File: src/rtl/demux_lanes_pkg.sv
// Shared definitions for the demux_lanes receive-path lane demultiplexer.
//   - mode encodings (burst / word distribution)
//   - burst FSM state type
//   - next_enabled(): cyclic first-set search over a lane mask
package demux_lanes_pkg;

    localparam logic MODE_BURST = 1'b0;
    localparam logic MODE_WORD  = 1'b1;

    // Upper bound on the lane count; the search helper works on this fixed width.
    localparam int unsigned MAX_LANES = 16;

    typedef enum logic {StIdle, StBurst} state_e;

    // Returns the first set bit of mask at or after ptr, wrapping at lanes-1 -> 0.
    // Returns ptr unchanged when no lane below 'lanes' is set.
    function automatic logic [3:0] next_enabled(input logic [3:0]           ptr,
                                                input logic [MAX_LANES-1:0] mask,
                                                input int unsigned          lanes);
        logic [3:0]  res;
        logic        done;
        int unsigned idx;
        res  = ptr;
        done = 1'b0;
        for (int unsigned i = 0; i < MAX_LANES; i++) begin
            if (i < lanes) begin
                idx = {28'd0, ptr} + i;
                if (idx >= lanes) begin
                    idx = idx - lanes;
                end
                if (!done && mask[idx[3:0]]) begin
                    res  = idx[3:0];
                    done = 1'b1;
                end
            end
        end
        return res;
    endfunction

endpackage

File: src/rtl/demux_lanes_lane_rr_select.sv
// lane_rr_select: combinational round-robin lane picker.
//   ptr_i      starting lane of the cyclic search
//   lane_en_i  lane enable mask
//   eff_o      first enabled lane at or after ptr_i (wrapping)
//   found_o    at least one lane is enabled
module lane_rr_select
    import demux_lanes_pkg::*;
#(
    parameter int unsigned LANES = 4,
    parameter int unsigned PTR_W = $clog2(LANES)
) (
    input  logic [PTR_W-1:0] ptr_i,
    input  logic [LANES-1:0] lane_en_i,
    output logic [PTR_W-1:0] eff_o,
    output logic             found_o
);

    logic [MAX_LANES-1:0] mask_ext;
    logic [3:0]           ptr_ext;
    logic [3:0]           eff_ext;

    always_comb begin
        mask_ext = MAX_LANES'(lane_en_i);
        ptr_ext  = 4'(ptr_i);
        eff_ext  = next_enabled(ptr_ext, mask_ext, LANES);
        eff_o    = PTR_W'(eff_ext);
        found_o  = |lane_en_i;
    end

endmodule

File: src/rtl/demux_lanes.sv
// demux_lanes: 1:LANES round-robin demultiplexer for the PHY receive path.
//   clk_2f     clock, rising edge
//   reset      asynchronous active-high reset
//   mode       0 = burst distribution, 1 = word distribution
//   lane_en    per-lane enable mask
//   data_in    input word, qualified by valid_in
//   data_out   registered lane data, lane i at [i*DATA_W +: DATA_W]
//   valid_out  registered per-lane valid (one-hot or zero)
//   lane_ptr   rotation pointer
//   drop_err   one-cycle pulse when a valid word had no enabled lane
module demux_lanes
    import demux_lanes_pkg::*;
#(
    parameter int unsigned DATA_W    = 8,
    parameter int unsigned LANES     = 4,
    parameter int unsigned MAX_BURST = 4
) (
    input  logic                      clk_2f,
    input  logic                      reset,
    input  logic                      mode,
    input  logic [LANES-1:0]          lane_en,
    input  logic [DATA_W-1:0]         data_in,
    input  logic                      valid_in,
    output logic [LANES*DATA_W-1:0]   data_out,
    output logic [LANES-1:0]          valid_out,
    output logic [$clog2(LANES)-1:0]  lane_ptr,
    output logic                      drop_err
);

    localparam int unsigned PTR_W = $clog2(LANES);

    state_e                  state_q, state_d;
    logic [7:0]              burst_cnt_q, burst_cnt_d;
    logic [PTR_W-1:0]        burst_lane_q, burst_lane_d;
    logic [PTR_W-1:0]        lane_ptr_q, lane_ptr_d;
    logic [LANES*DATA_W-1:0] data_out_q, data_out_d;
    logic [LANES-1:0]        valid_out_q, valid_out_d;
    logic                    drop_err_q, drop_err_d;

    logic [PTR_W-1:0]        eff;
    logic                    eff_found;
    logic [PTR_W-1:0]        roll_ptr;
    logic [PTR_W-1:0]        roll_lane;
    logic                    roll_found;

    logic                    route_en;
    logic [PTR_W-1:0]        route_idx;

    function automatic logic [PTR_W-1:0] inc_ptr(input logic [PTR_W-1:0] p);
        if (p == PTR_W'(LANES - 1)) begin
            return '0;
        end
        return p + 1'b1;
    endfunction

    assign roll_ptr = inc_ptr(burst_lane_q);

    lane_rr_select #(.LANES(LANES), .PTR_W(PTR_W)) u_sel_eff (
        .ptr_i     (lane_ptr_q),
        .lane_en_i (lane_en),
        .eff_o     (eff),
        .found_o   (eff_found)
    );

    // Lane that takes over when a burst hits the length cap.
    lane_rr_select #(.LANES(LANES), .PTR_W(PTR_W)) u_sel_roll (
        .ptr_i     (roll_ptr),
        .lane_en_i (lane_en),
        .eff_o     (roll_lane),
        .found_o   (roll_found)
    );

    always_comb begin
        state_d      = state_q;
        burst_cnt_d  = burst_cnt_q;
        burst_lane_d = burst_lane_q;
        lane_ptr_d   = lane_ptr_q;
        drop_err_d   = 1'b0;
        route_en     = 1'b0;
        route_idx    = '0;

        if (valid_in && !eff_found) begin
            // No enabled lane anywhere: drop the word, leave all state alone.
            drop_err_d = 1'b1;
        end else if (mode == MODE_WORD) begin
            // Word mode also terminates any burst left open by a mode change.
            state_d     = StIdle;
            burst_cnt_d = '0;
            if (valid_in) begin
                route_en   = 1'b1;
                route_idx  = eff;
                lane_ptr_d = inc_ptr(eff);
            end else if (state_q == StBurst) begin
                lane_ptr_d = inc_ptr(burst_lane_q);
            end
        end else begin
            unique case (state_q)
                StIdle: begin
                    if (valid_in) begin
                        burst_lane_d = eff;
                        burst_cnt_d  = 8'd1;
                        state_d      = StBurst;
                        route_en     = 1'b1;
                        route_idx    = eff;
                    end
                end
                StBurst: begin
                    if (valid_in) begin
                        if (burst_cnt_q >= 8'(MAX_BURST) && roll_found) begin
                            burst_lane_d = roll_lane;
                            burst_cnt_d  = 8'd1;
                            lane_ptr_d   = inc_ptr(roll_lane);
                            route_en     = 1'b1;
                            route_idx    = roll_lane;
                        end else begin
                            // lane_en changes are ignored until the burst ends.
                            burst_cnt_d = burst_cnt_q + 8'd1;
                            route_en    = 1'b1;
                            route_idx   = burst_lane_q;
                        end
                    end else begin
                        lane_ptr_d  = inc_ptr(burst_lane_q);
                        burst_cnt_d = '0;
                        state_d     = StIdle;
                    end
                end
                default: state_d = StIdle;
            endcase
        end
    end

    always_comb begin
        data_out_d  = '0;
        valid_out_d = '0;
        if (route_en) begin
            valid_out_d[route_idx]                 = 1'b1;
            data_out_d[route_idx*DATA_W +: DATA_W] = data_in;
        end
    end

    always_ff @(posedge clk_2f or posedge reset) begin
        if (reset) begin
            state_q      <= StIdle;
            burst_cnt_q  <= '0;
            burst_lane_q <= '0;
            lane_ptr_q   <= '0;
            data_out_q   <= '0;
            valid_out_q  <= '0;
            drop_err_q   <= 1'b0;
        end else begin
            state_q      <= state_d;
            burst_cnt_q  <= burst_cnt_d;
            burst_lane_q <= burst_lane_d;
            lane_ptr_q   <= lane_ptr_d;
            data_out_q   <= data_out_d;
            valid_out_q  <= valid_out_d;
            drop_err_q   <= drop_err_d;
        end
    end

    assign data_out  = data_out_q;
    assign valid_out = valid_out_q;
    assign lane_ptr  = lane_ptr_q;
    assign drop_err  = drop_err_q;

endmodule

File: config.mk
export PLATFORM = ihp-sg13g2
export DESIGN_NAME = demux_lanes
export DESIGN_NICKNAME = d
export VERILOG_FILES = /design/src/rtl/demux_lanes_pkg.sv /design/src/rtl/demux_lanes_lane_rr_select.sv /design/src/rtl/demux_lanes.sv
export SDC_FILE = /design/constraint.sdc
export NUM_CORES = 1
export LEC_CHECK = 0
export ABC_AREA = 1
export BUFFER_PORTS_ARGS = -buffer_cell sg13g2_buf_4
export CAP_MARGIN = 20
export CORE_MARGIN = 30
export CORE_UTILIZATION = 45
export CTS_BUF_LIST = sg13g2_buf_2
export DETAILED_ROUTE_END_ITERATION = 10
export GPL_ROUTABILITY_DRIVEN = 0
export PLACE_DENSITY = 0.67
export SYNTH_ARGS = -nofsm -noshare
export SYNTH_HDL_FRONTEND = slang
export SYNTH_HIERARCHICAL = 1
export SYNTH_SLANG_ARGS = --single-unit
File: constraint.sdc
create_clock -name clk_2f -period 3 [get_ports clk_2f]
set_input_delay 0.6 -clock clk_2f [delete_from_list [all_inputs] [get_ports clk_2f]]
set_output_delay 0.6 -clock clk_2f [all_outputs]
set_load 0.02 [all_outputs]
=== Word-level counts from Yosys, hierarchy flattened ===
Index checks and enable logic that the tools add are counted.

* Output and inout port bits: 39
* Register bits after elaboration: 50
* Input port bits: 16
* Logic and storage cells: 173

* $add $sub $neg: 19
* Shifts and indexed selects: 2
* Equality and inequality tests: 7
* Bitwise gates (word level): 4
* Reduce and logical (&&, ||, !) cells: 22
* Magnitude comparators: 19
* Muxes and demuxes: 93

{| class="wikitable"
|+ Operator list
! cell !! number
|-
| $ge 32x3->1 const B || 6
|-
| $mux 2 || 29
|-
| $lt 4x5->1 const B || 8
|-
| $mux 1 || 38
|-
| $mux 4 || 9
|-
| $neg 5->34 || 1
|-
| $shift 8x34->32 const A || 1
|-
| $shiftx 8x34->32 || 1
|-
| $and 32x32->32 || 1
|-
| $bmux 1 s4 || 8
|-
| $mux 32 || 1
|-
| $mux 8 || 4
|-
| $sub 4x3->4 const B || 6
|-
| $pmux 8 s2 || 1
|-
| $add 2x2->3 const B || 4
|-
| $logic_and 1x1->1 || 9
|-
| $add 8x1->8 const B || 1
|-
| $ge 8x3->1 const B || 1
|-
| $pmux 2 s2 || 2
|-
| $reduce_and 4->1 || 2
|-
| $sub 2x3->4 const B || 2
|-
| $logic_not 1->1 || 7
|-
| $add 2x1->2 const B || 3
|-
| $add 2x1->3 const B || 2
|-
| 12 further kinds || 19
|}

=== Logic depth before layout (Yosys ltp) ===
Gate-level depths: netlist of the first run.

* Depth in word-level cells: 29
* Depth in mapped cells: 20
* Mapped depth without buffers: 18

=== Cells and area by module ===
Netlist of the first run, hierarchy kept.

{| class="wikitable"
|+ By module, submodules not included
! module !! sequential area each (um2) !! instances !! cells each !! area each (um2)
|-
| demux_lanes || 2,449.4 || 1 || 192 || 3,726.7
|-
| lane_rr_select (u_sel_roll) || 0.0 || 1 || 50 || 444.5
|-
| lane_rr_select (u_sel_eff) || 0.0 || 1 || 48 || 437.3
|}

=== Least setup slack after synthesis of the first run ===
Ideal clock, no wire load.

* Path type: input to register
* Start: in lane_en[0]
* End: reg data_out_q[24] (netlist: data_out[24])
* Required time: 2.875 ns
* Path buffers: 1
* Data arrival time: 1.658 ns
* Library setup time: 0.125 ns
* Stages on the path: 16
* Slack: 1.217 ns
* Cell sequence: nand2_1 > inv_1 > nor2_1 > nand2_1 > nand2_1 > nand3_1 > nand3_1 > nand3_1 > nand2_1 > inv_1 > a21oi_1 > nand2_2 > nand2_2 > nand2_2 > buf_8 > nor3_2

{| class="wikitable"
|+ RTL lines
! item !! line !! text
|-
| start: declaration || demux_lanes.sv:21 || <nowiki>input logic [LANES-1:0] lane_en,</nowiki>
|-
| $bmux 1 s4 || demux_lanes_pkg.sv:31 || <nowiki>if (!done && mask[idx[3:0]]) begin</nowiki>
|-
| $mux 1 (not written as such) || demux_lanes_pkg.sv:31 ||
|-
| $mux 1 || demux_lanes_pkg.sv:31 ||
|-
| $logic_not 1->1 || demux_lanes_pkg.sv:31 ||
|-
| $logic_and 1x1->1 || demux_lanes_pkg.sv:31 ||
|-
| $mux 1 || demux_lanes_pkg.sv:31 ||
|-
| $logic_not 1->1 || demux_lanes_pkg.sv:31 ||
|-
| $logic_and 1x1->1 || demux_lanes_pkg.sv:31 ||
|-
| (+4 left out) || -- ||
|-
| via eff[1] || demux_lanes.sv:40 || <nowiki>logic [PTR_W-1:0] eff;</nowiki>
|-
| (+1 left out) || -- ||
|-
| $pmux 2 s2 || demux_lanes.sv:97 || <nowiki>unique case (state_q)</nowiki>
|-
| $mux 2 * || demux_lanes.sv:85 || <nowiki>end else if (mode == MODE_WORD) begin</nowiki>
|-
| $mux 2 * || demux_lanes.sv:82 || <nowiki>if (valid_in && !eff_found) begin</nowiki>
|-
| $neg 5->34 * || demux_lanes.sv:137 || <nowiki>data_out_d[route_idx*DATA_W +: DATA_W] = data_in;</nowiki>
|-
| $shiftx 8x34->32 or $shift 8x34->32 (tied branches) || demux_lanes.sv:137 ||
|-
| $and 32x32->32 (no line) * || -- ||
|-
| $mux 32 * || demux_lanes.sv:135 || <nowiki>if (route_en) begin</nowiki>
|-
| via data_out_d[24] || demux_lanes.sv:36 || <nowiki>logic [LANES*DATA_W-1:0] data_out_q, data_out_d;</nowiki>
|-
| end signal: assignment || demux_lanes.sv:155 || <nowiki>data_out_q <= data_out_d;</nowiki>
|-
| end: declaration || demux_lanes.sv:36 ||
|}

The timed path passes the listed nets; every way through them passes the cells marked *. The select of a mux whose other input is x is not followed.
A chain may end at the register's enable or synchronous reset.

=== Worst setup path in the final report of the first run ===
* Start: reg burst_lane_q[0]
* End: reg data_out_q[13] (netlist: data_out[13])

* Cells in the longest elaborated chain, start to end: 26

{| class="wikitable"
|+ RTL lines
! item !! line !! text
|-
| start: declaration || demux_lanes.sv:34 || <nowiki>logic [PTR_W-1:0] burst_lane_q, burst_lane_d;</nowiki>
|-
| start signal: assignment || demux_lanes.sv:153 || <nowiki>burst_lane_q <= burst_lane_d;</nowiki>
|-
| $eq 2x2->1 || demux_lanes.sv:50 || <nowiki>if (p == PTR_W'(LANES - 1)) begin</nowiki>
|-
| $mux 1 || demux_lanes.sv:50 ||
|-
| $mux 2 * || demux_lanes.sv:53 || <nowiki>return p + 1'b1;</nowiki>
|-
| via roll_ptr[1] || demux_lanes.sv:42 || <nowiki>logic [PTR_W-1:0] roll_ptr;</nowiki>
|-
| parallel branches: the longest is 13 deep, another holds $ge 32x3->1 || -- ||
|-
| $mux 2 * || demux_lanes_pkg.sv:31 ||
|-
| via roll_lane[0] || demux_lanes.sv:43 || <nowiki>logic [PTR_W-1:0] roll_lane;</nowiki>
|-
| $mux 2 * || -- ||
|-
| $mux 2 * || demux_lanes.sv:108 || <nowiki>if (valid_in) begin</nowiki>
|-
| $pmux 2 s2 * || demux_lanes.sv:97 ||
|-
| $mux 2 * || demux_lanes.sv:85 ||
|-
| $mux 2 * || demux_lanes.sv:82 ||
|-
| $neg 5->34 * || demux_lanes.sv:137 ||
|-
| $shiftx 8x34->32 or $shift 8x34->32 (tied branches) || demux_lanes.sv:137 ||
|-
| $and 32x32->32 (no line) * || -- ||
|-
| $mux 32 * || demux_lanes.sv:135 ||
|-
| via data_out_d[13] || demux_lanes.sv:36 ||
|}

Mark *: on every way through the listed nets, which the timed path passes. The select of a mux whose other input is x is not followed.

==> results of run 1 <==
==> worst max-delay path: stages, from the launching register on <==
cell and delay [ns]:
dfrbpq_1 0.26, xor2_1 0.32, inv_1 0.14, nand2_1 0.06, nand2_1 0.07, a21oi_1 0.13
o21ai_1 0.09, xnor2_1 0.15, nand3_1 0.12, nand3_1 0.06, nand2_1 0.09, nand2_1 0.13
nand2_1 0.15, buf_1 0.15, nor3_1 0.11
==> area by class of cell <==
class | instances | area, sq um
Fill cell | 562 | 4410
Multi-Input combinational cell | 195 | 1780
Clock inverter | 6 | 32.7
Sequential cell | 50 | 2450
Inverter | 39 | 234
Clock buffer | 9 | 81.6
Timing Repair Buffer | 72 | 914
==> state kept, by name (all words and copies together), names as in the netlist <==
name	count
drop_err	1
data_out	32
state_q	1
burst_cnt_q	8
burst_lane_q	2
valid_out	4
lane_ptr	2
==> stage by stage <==
| stage | hold slack (ns) | cell area, sq um |
|---|---|---|
| finish | 0.322 | 5490 |
| global route | 0.350 | 5490 |
| CTS | 0.328 | 5490 |
| detailed placement | 0.301 | 5380 |
| global placement | 0.294 | 5380 |
| floorplan | 0.279 | 4610 |
==> per-layer routing <==
metal | vias up | wire length (microns) | GRT usage
Metal1 | 1126 | - | -
Metal2 | 950 | 4710 | 0.114
Metal3 | 10 | 3810 | 0.0739
Metal4 | 0 | 28 | 0
Metal5 | - | 0 | 0
==> cell usage after synthesis <==
library cell  instances
a21oi_1              11
nor3_2                8
xnor2_1               4
nor2_2                6
a22oi_1               1
nor3_1               29
o21ai_1              10
or4_1                 1
xor2_1                4
inv_4                 4
buf_2                 1
and3_1                1
nand2_2               8
a21o_1                1
a221oi_1              1
buf_16                2
buf_8                 1
nand2_1              63
or2_1                 1
and2_1                1
nand3_1              24
buf_1                 1
nor2_1               17
buf_4                 1
inv_1                35
dfrbpq_1             50
mux2_1                1
nor2b_1               3
==> logic make-up after synthesis <==
kind of cell	count (synthesis)
and+or+nand+nor	162
DFF	50
buffers and inverters	45
AOI/OAI and AO/OA	24
xor gates and xnor gates	8
muxes	1
==> path summary, 6_finish.rpt <==
check / from / to / cells after the start
max: burst_lane_q[0] / data_out[13] / 14
min: burst_cnt_q[7] / burst_cnt_q[7] / 2
max reg2reg: burst_lane_q[0] / data_out[13] / 14
min reg2reg: burst_cnt_q[7] / burst_cnt_q[7] / 2
max in group asynchronous: reset / data_out[27] / 5
min in group asynchronous: reset / valid_out[0] / 2
==> placed cells by master, fill, tap and decap left out <==
cell type  synthesis  routed
nor2_2             6       6
or2_1              1       1
nor3_1            29      29
mux2_1             1       1
a21oi_1           11      11
nand2_1           63      63
nand3_1           24      24
buf_2              1       9
nand2_2            8       8
buf_4              1      54
xor2_1             4       4
a22oi_1            1       1
buf_1              1      18
o21ai_1           10      10
nor2_1            17      17
inv_1             35      41
inv_4              4       4
and3_1             1       1
nor3_2             8       8
or4_1              1       1
a221oi_1           1       1
and2_1             1       1
a21o_1             1       1
xnor2_1            4       4
dfrbpq_1          50      50
nor2b_1            3       3
==> where the power goes <==
group          switching, mW  total, mW  internal (mW)
Combinational          0.581      0.963          0.382
Sequential            0.0532       1.15           1.10
Clock                  0.139      0.204         0.0657
Total                  0.772       2.32           1.55
==> out/qor.yml, run 1 <==
slew_headroom: 0.874
drv_cap: 0
timing.final.crit_period_ns: 2.16
criticalPathCategory: "reg2reg"
nets: 383
crit_arrival_ns: 2.28
reg2reg_slack_ns: 0.84
rows: 26
finish.utilization: 0.554
yosys_warnings: 5
synth_area_per_cell_sq_um: 15.9
post-cts-setup-buffers: 0
antenna_found_initial: 0
yosys_register_bits: 50
syn_to_final_growth_pct: 19.2
rsz0062_at_grt: "no"
slew_viol_final: 0
yosys.area.top_type: "dfrbpq_1"
hold_buffers: 0
dp_cells: 356
synth_comb_area_leader: "simple AND/OR/NAND/NOR gates"
peakVddDrop_uv: 8580
cts_made_buffers: 9
power_mw: 2.32
ys_top_cells_by_area: "dfrbpq_1 (53%), nand2_1 (9.9%), nor3_1 (5.7%)"
critPathLaunchType: "register"
synth_area_sq_mm: 0.00461
hold_class: "reg2reg"
drive_gt1_frac: 0.240
fin_setup_tns_ns: 0
drt-total-wl_mm: 8.55
syn-num-nets: 306
drc: 0
hold_viol: 0
ys_seq_area_frac: 0.532
drt_iter0_drc: 81
worstPathRequired_ns: 3.12
drv_fanout: 0
routed_via_density: 5.62
clock-root-buffer: "buf_2"
critPathCaptureType: "register"
die_area_sq_mm: 0.0260
finalSetupViolations: 0
port_buffers: 54
die_x_microns: 161
grt_pass1_vias: 2109
synth_top_area_frac: 0.532
worst_slack_ns: 0.841
synthSimpleGateAreaFrac: 0.307
max_freq_mhz: 463
finalClockSkew_ns: 0.0111
htreeDepth: 3
fin_cells: 371
clk_latency_ns: 0.26
synth_compound_area_frac: 0.0496
dr.pass1.iters: 4
num_io_pins: 55
muxShareOfSynthArea: 0.00394
power_per_cell_area_mw_per_mm2: 422
cp_max_fo: 7
grt_pass1_wl_mm: 13.5
core_sq_mm: 0.00991
num_vias: 2086
wl_per_cell_microns: 23.0
cts_buffer_depth: 2
hpwl_mm: 7.01
fin_crit_sh: 0.720
cts_tree: "done"
status: "finished clean"
syn_inst: 290
leakage_nw: 305
track_usage: 0.0458
die_h_microns: 161
grt-ovfl-total: 0
clkTransAtPathRegs_ns: 0.08
synthXorXnorAreaFrac: 0.0252
tap_cells: 0
initial_utilization: 0.465
cts.sinks: 50
grt_start_max_net_pins: 9
dpl_worst_slack_ns: 0.803
cts_resized: 0
diodes: 0
worst_slew_pin_slew_ns: 0.316
ys_types: 28
postRouteAntennaNets: 0
Power figures use the tool's default switching activity.
==> run 2: changes to the inputs <==
- PLACE_DENSITY: 0.67 -> 0.7
- clock period: 3 -> 1.8 ns (I/O delays scaled with it)
==> run 2 against run 1 <==
  * Worst setup slack got worse by 0.84 ns
  * Die area unchanged
  * Non-clock buffer count rose by 26
  * Power up 88%
  * Maximum frequency grew 20%
  * Critical endpoint is now valid_out[3]
  * Largest cell class unchanged
==> out/qor.yml, run 2 (same netlist as run 1, synthesis figures left out) <==
status: "finished clean"  # unchanged
hpwl_mm: 7.25  # was 7.01 mm
hold_viol: 0  # unchanged
timing.final.crit_period_ns: 1.80  # was 2.16 ns
critPathMostFrequentCell: "nand2_2"  # was nand2_1
clock-root-buffer: "buf_2"  # unchanged
power_per_cell_area_mw_per_mm2: 733  # was 422 mW/mm^2
peakVddDrop_uv: 7360  # was 8580 uV
hold_class: "in2reg"  # was reg2reg
clk_latency_ns: 0.27  # was 0.26 ns
clkPwrFrac: 0.078  # was 0.088
wl_per_cell_microns: 23.4  # was 23.0 microns
swShare: 0.333  # about the same
worstPathRequired_ns: 1.95  # was 3.12 ns
final_cell_mix: "nand2_1 (60), buf_4 (56), dfrbpq_1 (47), inv_1 (41), buf_1 (31)"  # was nand2_1 (63), buf_4 (54), dfrbpq_1 (50), inv_1 (41), nor3_1 (29)
grt-ovfl-total: 0  # unchanged
core_sq_mm: 0.00991  # unchanged
cp_max_fo: 8  # was 7
p_int_mw: 2.91  # was 1.55 mW
tap_cells: 0  # unchanged
r2r-start: "burst_lane_q[1]"  # was burst_lane_q[0]
cts_made_buffers: 9  # unchanged
num_vias: 2196  # was 2086
port_buffers: 54  # unchanged
max_freq_mhz: 556  # was 463 MHz
drv_fanout: 0  # unchanged
critPathSlowestCell: "dfrbpq_2"  # was xor2_1
crit_family: "simple AND/OR/NAND/NOR gates"  # unchanged
slew_headroom: 0.919  # was 0.874
postRouteAntennaNets: 0  # unchanged
drc: 0  # unchanged
cpPeakStageDelay_ns: 0.22  # was 0.32 ns
diodes: 0  # unchanged
cts_tree: "done"  # unchanged
die_x_microns: 161  # unchanged
initial_utilization: 0.465  # unchanged
grt_start_max_net_pins: 9  # unchanged
grt_pass1_wl_mm: 13.6  # was 13.5 mm
nets: 409  # was 383
hold_depth: 3  # was 2
path_cells: "xor2_1, buf_8, xnor2_1, nand2_2, nand2_2, nand3_1, nand3_1, nand3_1, nand2_2, nand3_1, nand3_1, nand2_2, nand2_2, nand2_2, buf_8, buf_1, nor2_2"  # was xor2_1, inv_1, nand2_1, nand2_1, a21oi_1, o21ai_1, xnor2_1, nand3_1, nand3_1, nand2_1, nand2_1, nand2_1, buf_1, nor3_1
dr.pass1.iters: 7  # was 4
crit_arrival_ns: 1.95  # was 2.28 ns
drt_iter0_drc: 95  # was 81
combPwrFrac: 0.482  # was 0.415
fin_crit_sh: 0.998  # was 0.720
critPathLaunchType: "register"  # unchanged
finish.utilization: 0.601  # was 0.554
hold_buffers: 0  # unchanged
dp_cells: 366  # was 356
die_area_sq_mm: 0.0260  # unchanged
fin_cells: 397  # was 371
layout_commonest_cell: "nand2_1"  # unchanged
grt_pass1_vias: 2121  # was 2109
rsz0062_at_grt: "yes"  # was no
wl_metal3_mm: 3.87  # was 3.81 mm
rows: 26  # unchanged
clkTransAtPathRegs_ns: 0.08  # about the same
worstHoldEndpoint: "drop_err"  # was burst_cnt_q[7]
wl_metal4_microns: 176  # was 28 microns
syn_to_final_growth_pct: 29.3  # was 19.2%
antenna_found_initial: 0  # unchanged
seqPwrFrac: 0.440  # was 0.497
drive_gt1_frac: 0.312  # was 0.240
critPathCaptureType: "register"  # unchanged
worst_slew_pin_slew_ns: 0.204  # was 0.316 ns
cts_buffer_depth: 2  # unchanged
finalClockSkew_ns: 0.0156  # was 0.0111 ns
path_buf_inv: 3  # was 2
reg2reg_to: "valid_out[3]"  # was data_out[13]
reg2reg_slack_ns: 0.003  # was 0.84 ns
die_h_microns: 161  # unchanged
htreeDepth: 3  # unchanged
reg2regPathDepth: 17  # was 14
p_switching_mw: 1.45  # was 0.772 mW
finalSetupViolations: 0  # unchanged
slew_viol_final: 0  # unchanged
num_io_pins: 55  # unchanged
criticalPathCategory: "reg2reg"  # unchanged
cts.sinks: 50  # unchanged
track_usage: 0.0472  # was 0.0458
min_from: "valid_in"  # was burst_cnt_q[7]
drt-total-wl_mm: 9.30  # was 8.55 mm
leakage_nw: 282  # was 305 nW
routed_via_density: 5.53  # was 5.62
largest_reg_flops: 32  # unchanged
drv_cap: 0  # unchanged
routedLengthmetal2_mm: 5.25  # was 4.71 mm
==> run 2: cell count changes in the layout (fill, tap and decap cells not counted), moves of 2 or more <==
cell | before | now
nand2_1 | 63 | 60
nor3_1 | 29 | 15
nor3_2 | 8 | 22
buf_8 | 0 | 8
buf_1 | 18 | 31
buf_4 | 54 | 56
dfrbpq_1 | 50 | 47
dfrbpq_2 | 0 | 3
nand2_2 | 8 | 11
buf_2 | 9 | 12
==> run 2: metrics by stage <==
stage                     area, sq um  power [mW]  setup WS (ns)  TNS [ns]  hold WS [ns]
after global routing             5960        4.63         -0.190     -5.50         0.240
final                            5960        4.37        0.00287         0         0.279
after floorplan                  4610        3.14          0.101         0         0.279
after CTS                        5690        4.15       0.000138         0         0.266
after detailed placement         5550        3.77         0.0161         0         0.309
after global placement           5550        3.74         0.0361         0         0.293
==> run 2: metal layers <==
metal   GRT usage  share of wire  vias up
Metal2      0.123           0.57      980
Metal4   0.000346          0.019        0
Metal5          0              0        -
Metal3     0.0713           0.42       35
Metal1          -              -     1181
==> run 2: worst max path at each step <==
stage                               start      endpoint  slack (ns)  cells after the start
after detailed placement  burst_lane_q[0]   data_out[6]        0.02                     16
after CTS                 burst_lane_q[1]  data_out[11]      0.0001                     17
after floorplan           burst_lane_q[0]  data_out[24]        0.10                     15
final                     burst_lane_q[1]  valid_out[3]       0.003                     17
after global placement    burst_lane_q[0]   data_out[3]        0.04                     17
after global routing      burst_lane_q[1]  data_out[30]       -0.19                     16
==> run 2: power groups by stage <==
stage               sequential [mW]  clock (mW)  combinational [mW]
finish                         1.92       0.340                2.10
global route                   1.93       0.394                2.30
CTS                            1.92       0.354                1.87
detailed placement             1.95           0                1.82
global placement               1.95           0                1.79
floorplan                      2.06           0                1.08
==> run 2: layout make-up <==
| type | instances | area, sq um |
|---|---|---|
| clock buffers | 9 | 81.6 |
| multi-input cells | 195 | 1900 |
| flip-flops and latches | 50 | 2450 |
| repair buffers | 98 | 1250 |
| clock inverters | 6 | 32.7 |
| fillers | 536 | 3950 |
| inverters | 39 | 234 |
==> run 2: timing repair <==
item | 4_1_cts | 5_1_grt
gates resized for setup | 2 | 30
endpoints found under the setup margin | 12 | 36
pin swaps | 2 | 15
setup buffers | 4 | 12
==> run 2: worst register-to-register path, stage delays in order, from the launching register on <==
cell	delay, ns
dfrbpq_2	0.22
xor2_1	0.14
buf_8	0.11
xnor2_1	0.14
nand2_2	0.10
nand2_2	0.06
nand3_1	0.09
nand3_1	0.05
nand3_1	0.09
nand2_2	0.06
nand3_1	0.08
nand3_1	0.07
nand2_2	0.06
nand2_2	0.06
nand2_2	0.12
buf_8	0.12
buf_1	0.07
nor2_2	0.04
==> run 3: changes to the inputs <==
- CORE_ASPECT_RATIO: unset -> 0.8
==> run 3 against run 2 <==
  * Maximum frequency up 4.1%
  * Clock power barely moved
  * Worst setup slack gained 0.071 ns
  * Sequential cell count stayed put
  * Largest power group unchanged
==> out/qor.yml, run 3 (same netlist as run 1, synthesis figures left out) <==
hold_depth: 3  # unchanged
critPathLaunchType: "register"  # unchanged
multi_input_area_sq_mm: 0.00186  # was 0.00190 sq mm
fin_crit_sh: 0.959  # was 0.998
grt_start_max_net_pins: 9  # unchanged
clk_latency_ns: 0.26  # was 0.27 ns
final_cell_mix: "nand2_1 (57), buf_4 (56), dfrbpq_1 (47), inv_1 (41), buf_1 (30)"  # was nand2_1 (60), buf_4 (56), dfrbpq_1 (47), inv_1 (41), buf_1 (31)
seqPwrFrac: 0.455  # was 0.440
htreeDepth: 3  # unchanged
cts_made_buffers: 9  # unchanged
num_io_pins: 55  # unchanged
swShare: 0.341  # was 0.333
routed_via_density: 5.72  # was 5.53
register_area_sq_mm: 0.00245  # unchanged
cts_buffer_depth: 2  # unchanged
whs_ns: 0.306  # was 0.279 ns
power_per_cell_area_mw_per_mm2: 726  # was 733 mW/mm^2
diodes: 0  # unchanged
cp_max_fo: 8  # unchanged
largest_reg_flops: 32  # unchanged
num_vias: 2254  # was 2196
worstHoldEndpoint: "drop_err"  # unchanged
clock-root-buffer: "buf_2"  # unchanged
nets: 406  # was 409
track_usage: 0.0485  # was 0.0472
rsz0062_at_grt: "yes"  # unchanged
grt_pass1_vias: 2272  # was 2121
port_buffers: 54  # unchanged
p_switching_mw: 1.44  # was 1.45 mW
slew_viol_final: 0  # unchanged
core_sq_mm: 0.00981  # was 0.00991 sq mm
finish.utilization: 0.592  # was 0.601
finalSetupViolations: 0  # unchanged
grt_pass1_wl_mm: 14.5  # was 13.6 mm
slew_headroom: 0.905  # was 0.919
timing.final.crit_period_ns: 1.73  # was 1.80 ns
leakage_nw: 283  # was 282 nW
reg2reg_slack_ns: 0.07  # was 0.003 ns
antenna_found_initial: 0  # unchanged
worstPathRequired_ns: 1.93  # was 1.95 ns
r2r-start: "burst_lane_q[0]"  # was burst_lane_q[1]
cts_tree: "done"  # unchanged
syn_to_final_growth_pct: 25.9  # was 29.3%
reg2regPathDepth: 16  # was 17
die_x_microns: 173  # was 161 microns
drc: 0  # unchanged
wl_per_cell_microns: 23.9  # was 23.4 microns
grt-ovfl-total: 0  # unchanged
layout_commonest_cell: "nand2_1"  # unchanged
postRouteAntennaNets: 0  # unchanged
die_area_sq_mm: 0.0261  # was 0.0260 sq mm
crit_arrival_ns: 1.85  # was 1.95 ns
peakVddDrop_uv: 7610  # was 7360 uV
initial_utilization: 0.470  # was 0.465
use_metal4: 0  # was 0.000346
grt.busiest_layer: "Metal2"  # unchanged
grt_use_metal2: 0.123  # about the same
hold_viol: 0  # unchanged
drv_cap: 0  # unchanged
drive_gt1_frac: 0.297  # was 0.312
metal3_usage: 0.0773  # was 0.0713
finalClockSkew_ns: 0.00864  # was 0.0156 ns
critPathCaptureType: "register"  # unchanged
worst_slew_pin_slew_ns: 0.238  # was 0.204 ns
dr.pass1.iters: 4  # was 7
clkTransAtPathRegs_ns: 0.07  # was 0.08 ns
hold_class: "in2reg"  # unchanged
rows: 23  # was 26
hold_buffers: 0  # unchanged
drt-total-wl_mm: 9.42  # was 9.30 mm
die_h_microns: 151  # was 161 microns
criticalPathCategory: "reg2reg"  # unchanged
min_from: "valid_in"  # unchanged
drv_fanout: 0  # unchanged
clkPwrFrac: 0.080  # was 0.078
tap_cells: 0  # unchanged
num-fill-cells: 543  # was 536
cts.sinks: 50  # unchanged
reg2reg_to: "data_out[16]"  # was valid_out[3]
max_freq_mhz: 579  # was 556 MHz
combPwrFrac: 0.465  # was 0.482
drt_iter0_drc: 120  # was 95
hpwl_mm: 7.57  # was 7.25 mm
status: "finished clean"  # unchanged
p_int_mw: 2.78  # was 2.91 mW
## run 3: changes by cell type in the layout (fill, tap and decap cells not counted)
cell	change
nor3_1	+7
nor3_2	-7
buf_8	-6
buf_2	+4
nand2_1	-3
nand2_2	+3
buf_1	-1
nor2_1	+1
nor2_2	-1
## run 3: through the flow
stage          cell area, sq um  TNS, ns  total power, mW  worst slack [ns]  instances
2_1_floorplan              4610        0             3.14             0.101        290
3_3_place_gp               5470  -0.0286             3.65           -0.0110        365
3_5_place_dp               5470    -3.03             3.70            -0.126        365
4_1_cts                    5640        0             4.09           0.00972        386
5_1_grt                    5800    -2.80             4.47            -0.121        394
6_report                   5800        0             4.21            0.0744        394
## run 3: critical path: stages (launching register included)
cell and delay, ns:
dfrbpq_2 0.22, xor2_1 0.13, buf_1 0.11, xor2_1 0.14, nand2_1 0.09, nand2_2 0.06, nand3_1 0.09, nand3_1 0.06
nand3_1 0.09, nand2_2 0.05, nand3_1 0.09, nand3_1 0.07, nand2_2 0.06, nand2_2 0.06, nand2_2 0.11, buf_8 0.12
nor3_2 0.07
## run 3: repair_timing
item,CTS,global route
pin swaps,2,11
setup buffers,6,8
endpoints found under the setup margin,35,36
resized for setup,3,23
## run 3: layer usage
metal / vias up / part of all wire / wire, microns
Metal1: 1178 / - / -
Metal2: 1029 / 0.53 / 5010
Metal3: 41 / 0.45 / 4220
Metal4: 6 / 0.017 / 163
Metal5: - / 0.0033 / 31
## run 3: worst max path at each step
stage | startpoint | to | depth (start not counted)
final | burst_lane_q[0] | data_out[16] | 16
after global routing | burst_lane_q[0] | data_out[16] | 16
after CTS | lane_ptr[0] | data_out[13] | 16
after detailed placement | burst_lane_q[0] | data_out[16] | 15
after global placement | burst_lane_q[0] | data_out[18] | 13
after floorplan | burst_lane_q[0] | data_out[24] | 15
## run 3: final cells by class
cell class / instances / area share
multi-input combinational: 195 / 0.320
inverter: 39 / 0.0403
clock inverter: 6 / 0.00563
clock buffer: 9 / 0.0141
timing repair buffer: 95 / 0.197
sequential: 50 / 0.423
## run 3: power by group through the flow
| stage | clock network (mW) | logic, mW | registers (mW) |
|---|---|---|---|
| 4_1_cts | 0.351 | 1.82 | 1.92 |
| 3_3_place_gp | 0 | 1.70 | 1.95 |
| 6_report | 0.338 | 1.96 | 1.92 |
| 2_1_floorplan | 0 | 1.08 | 2.06 |
| 3_5_place_dp | 0 | 1.75 | 1.95 |
| 5_1_grt | 0.387 | 2.15 | 1.93 |
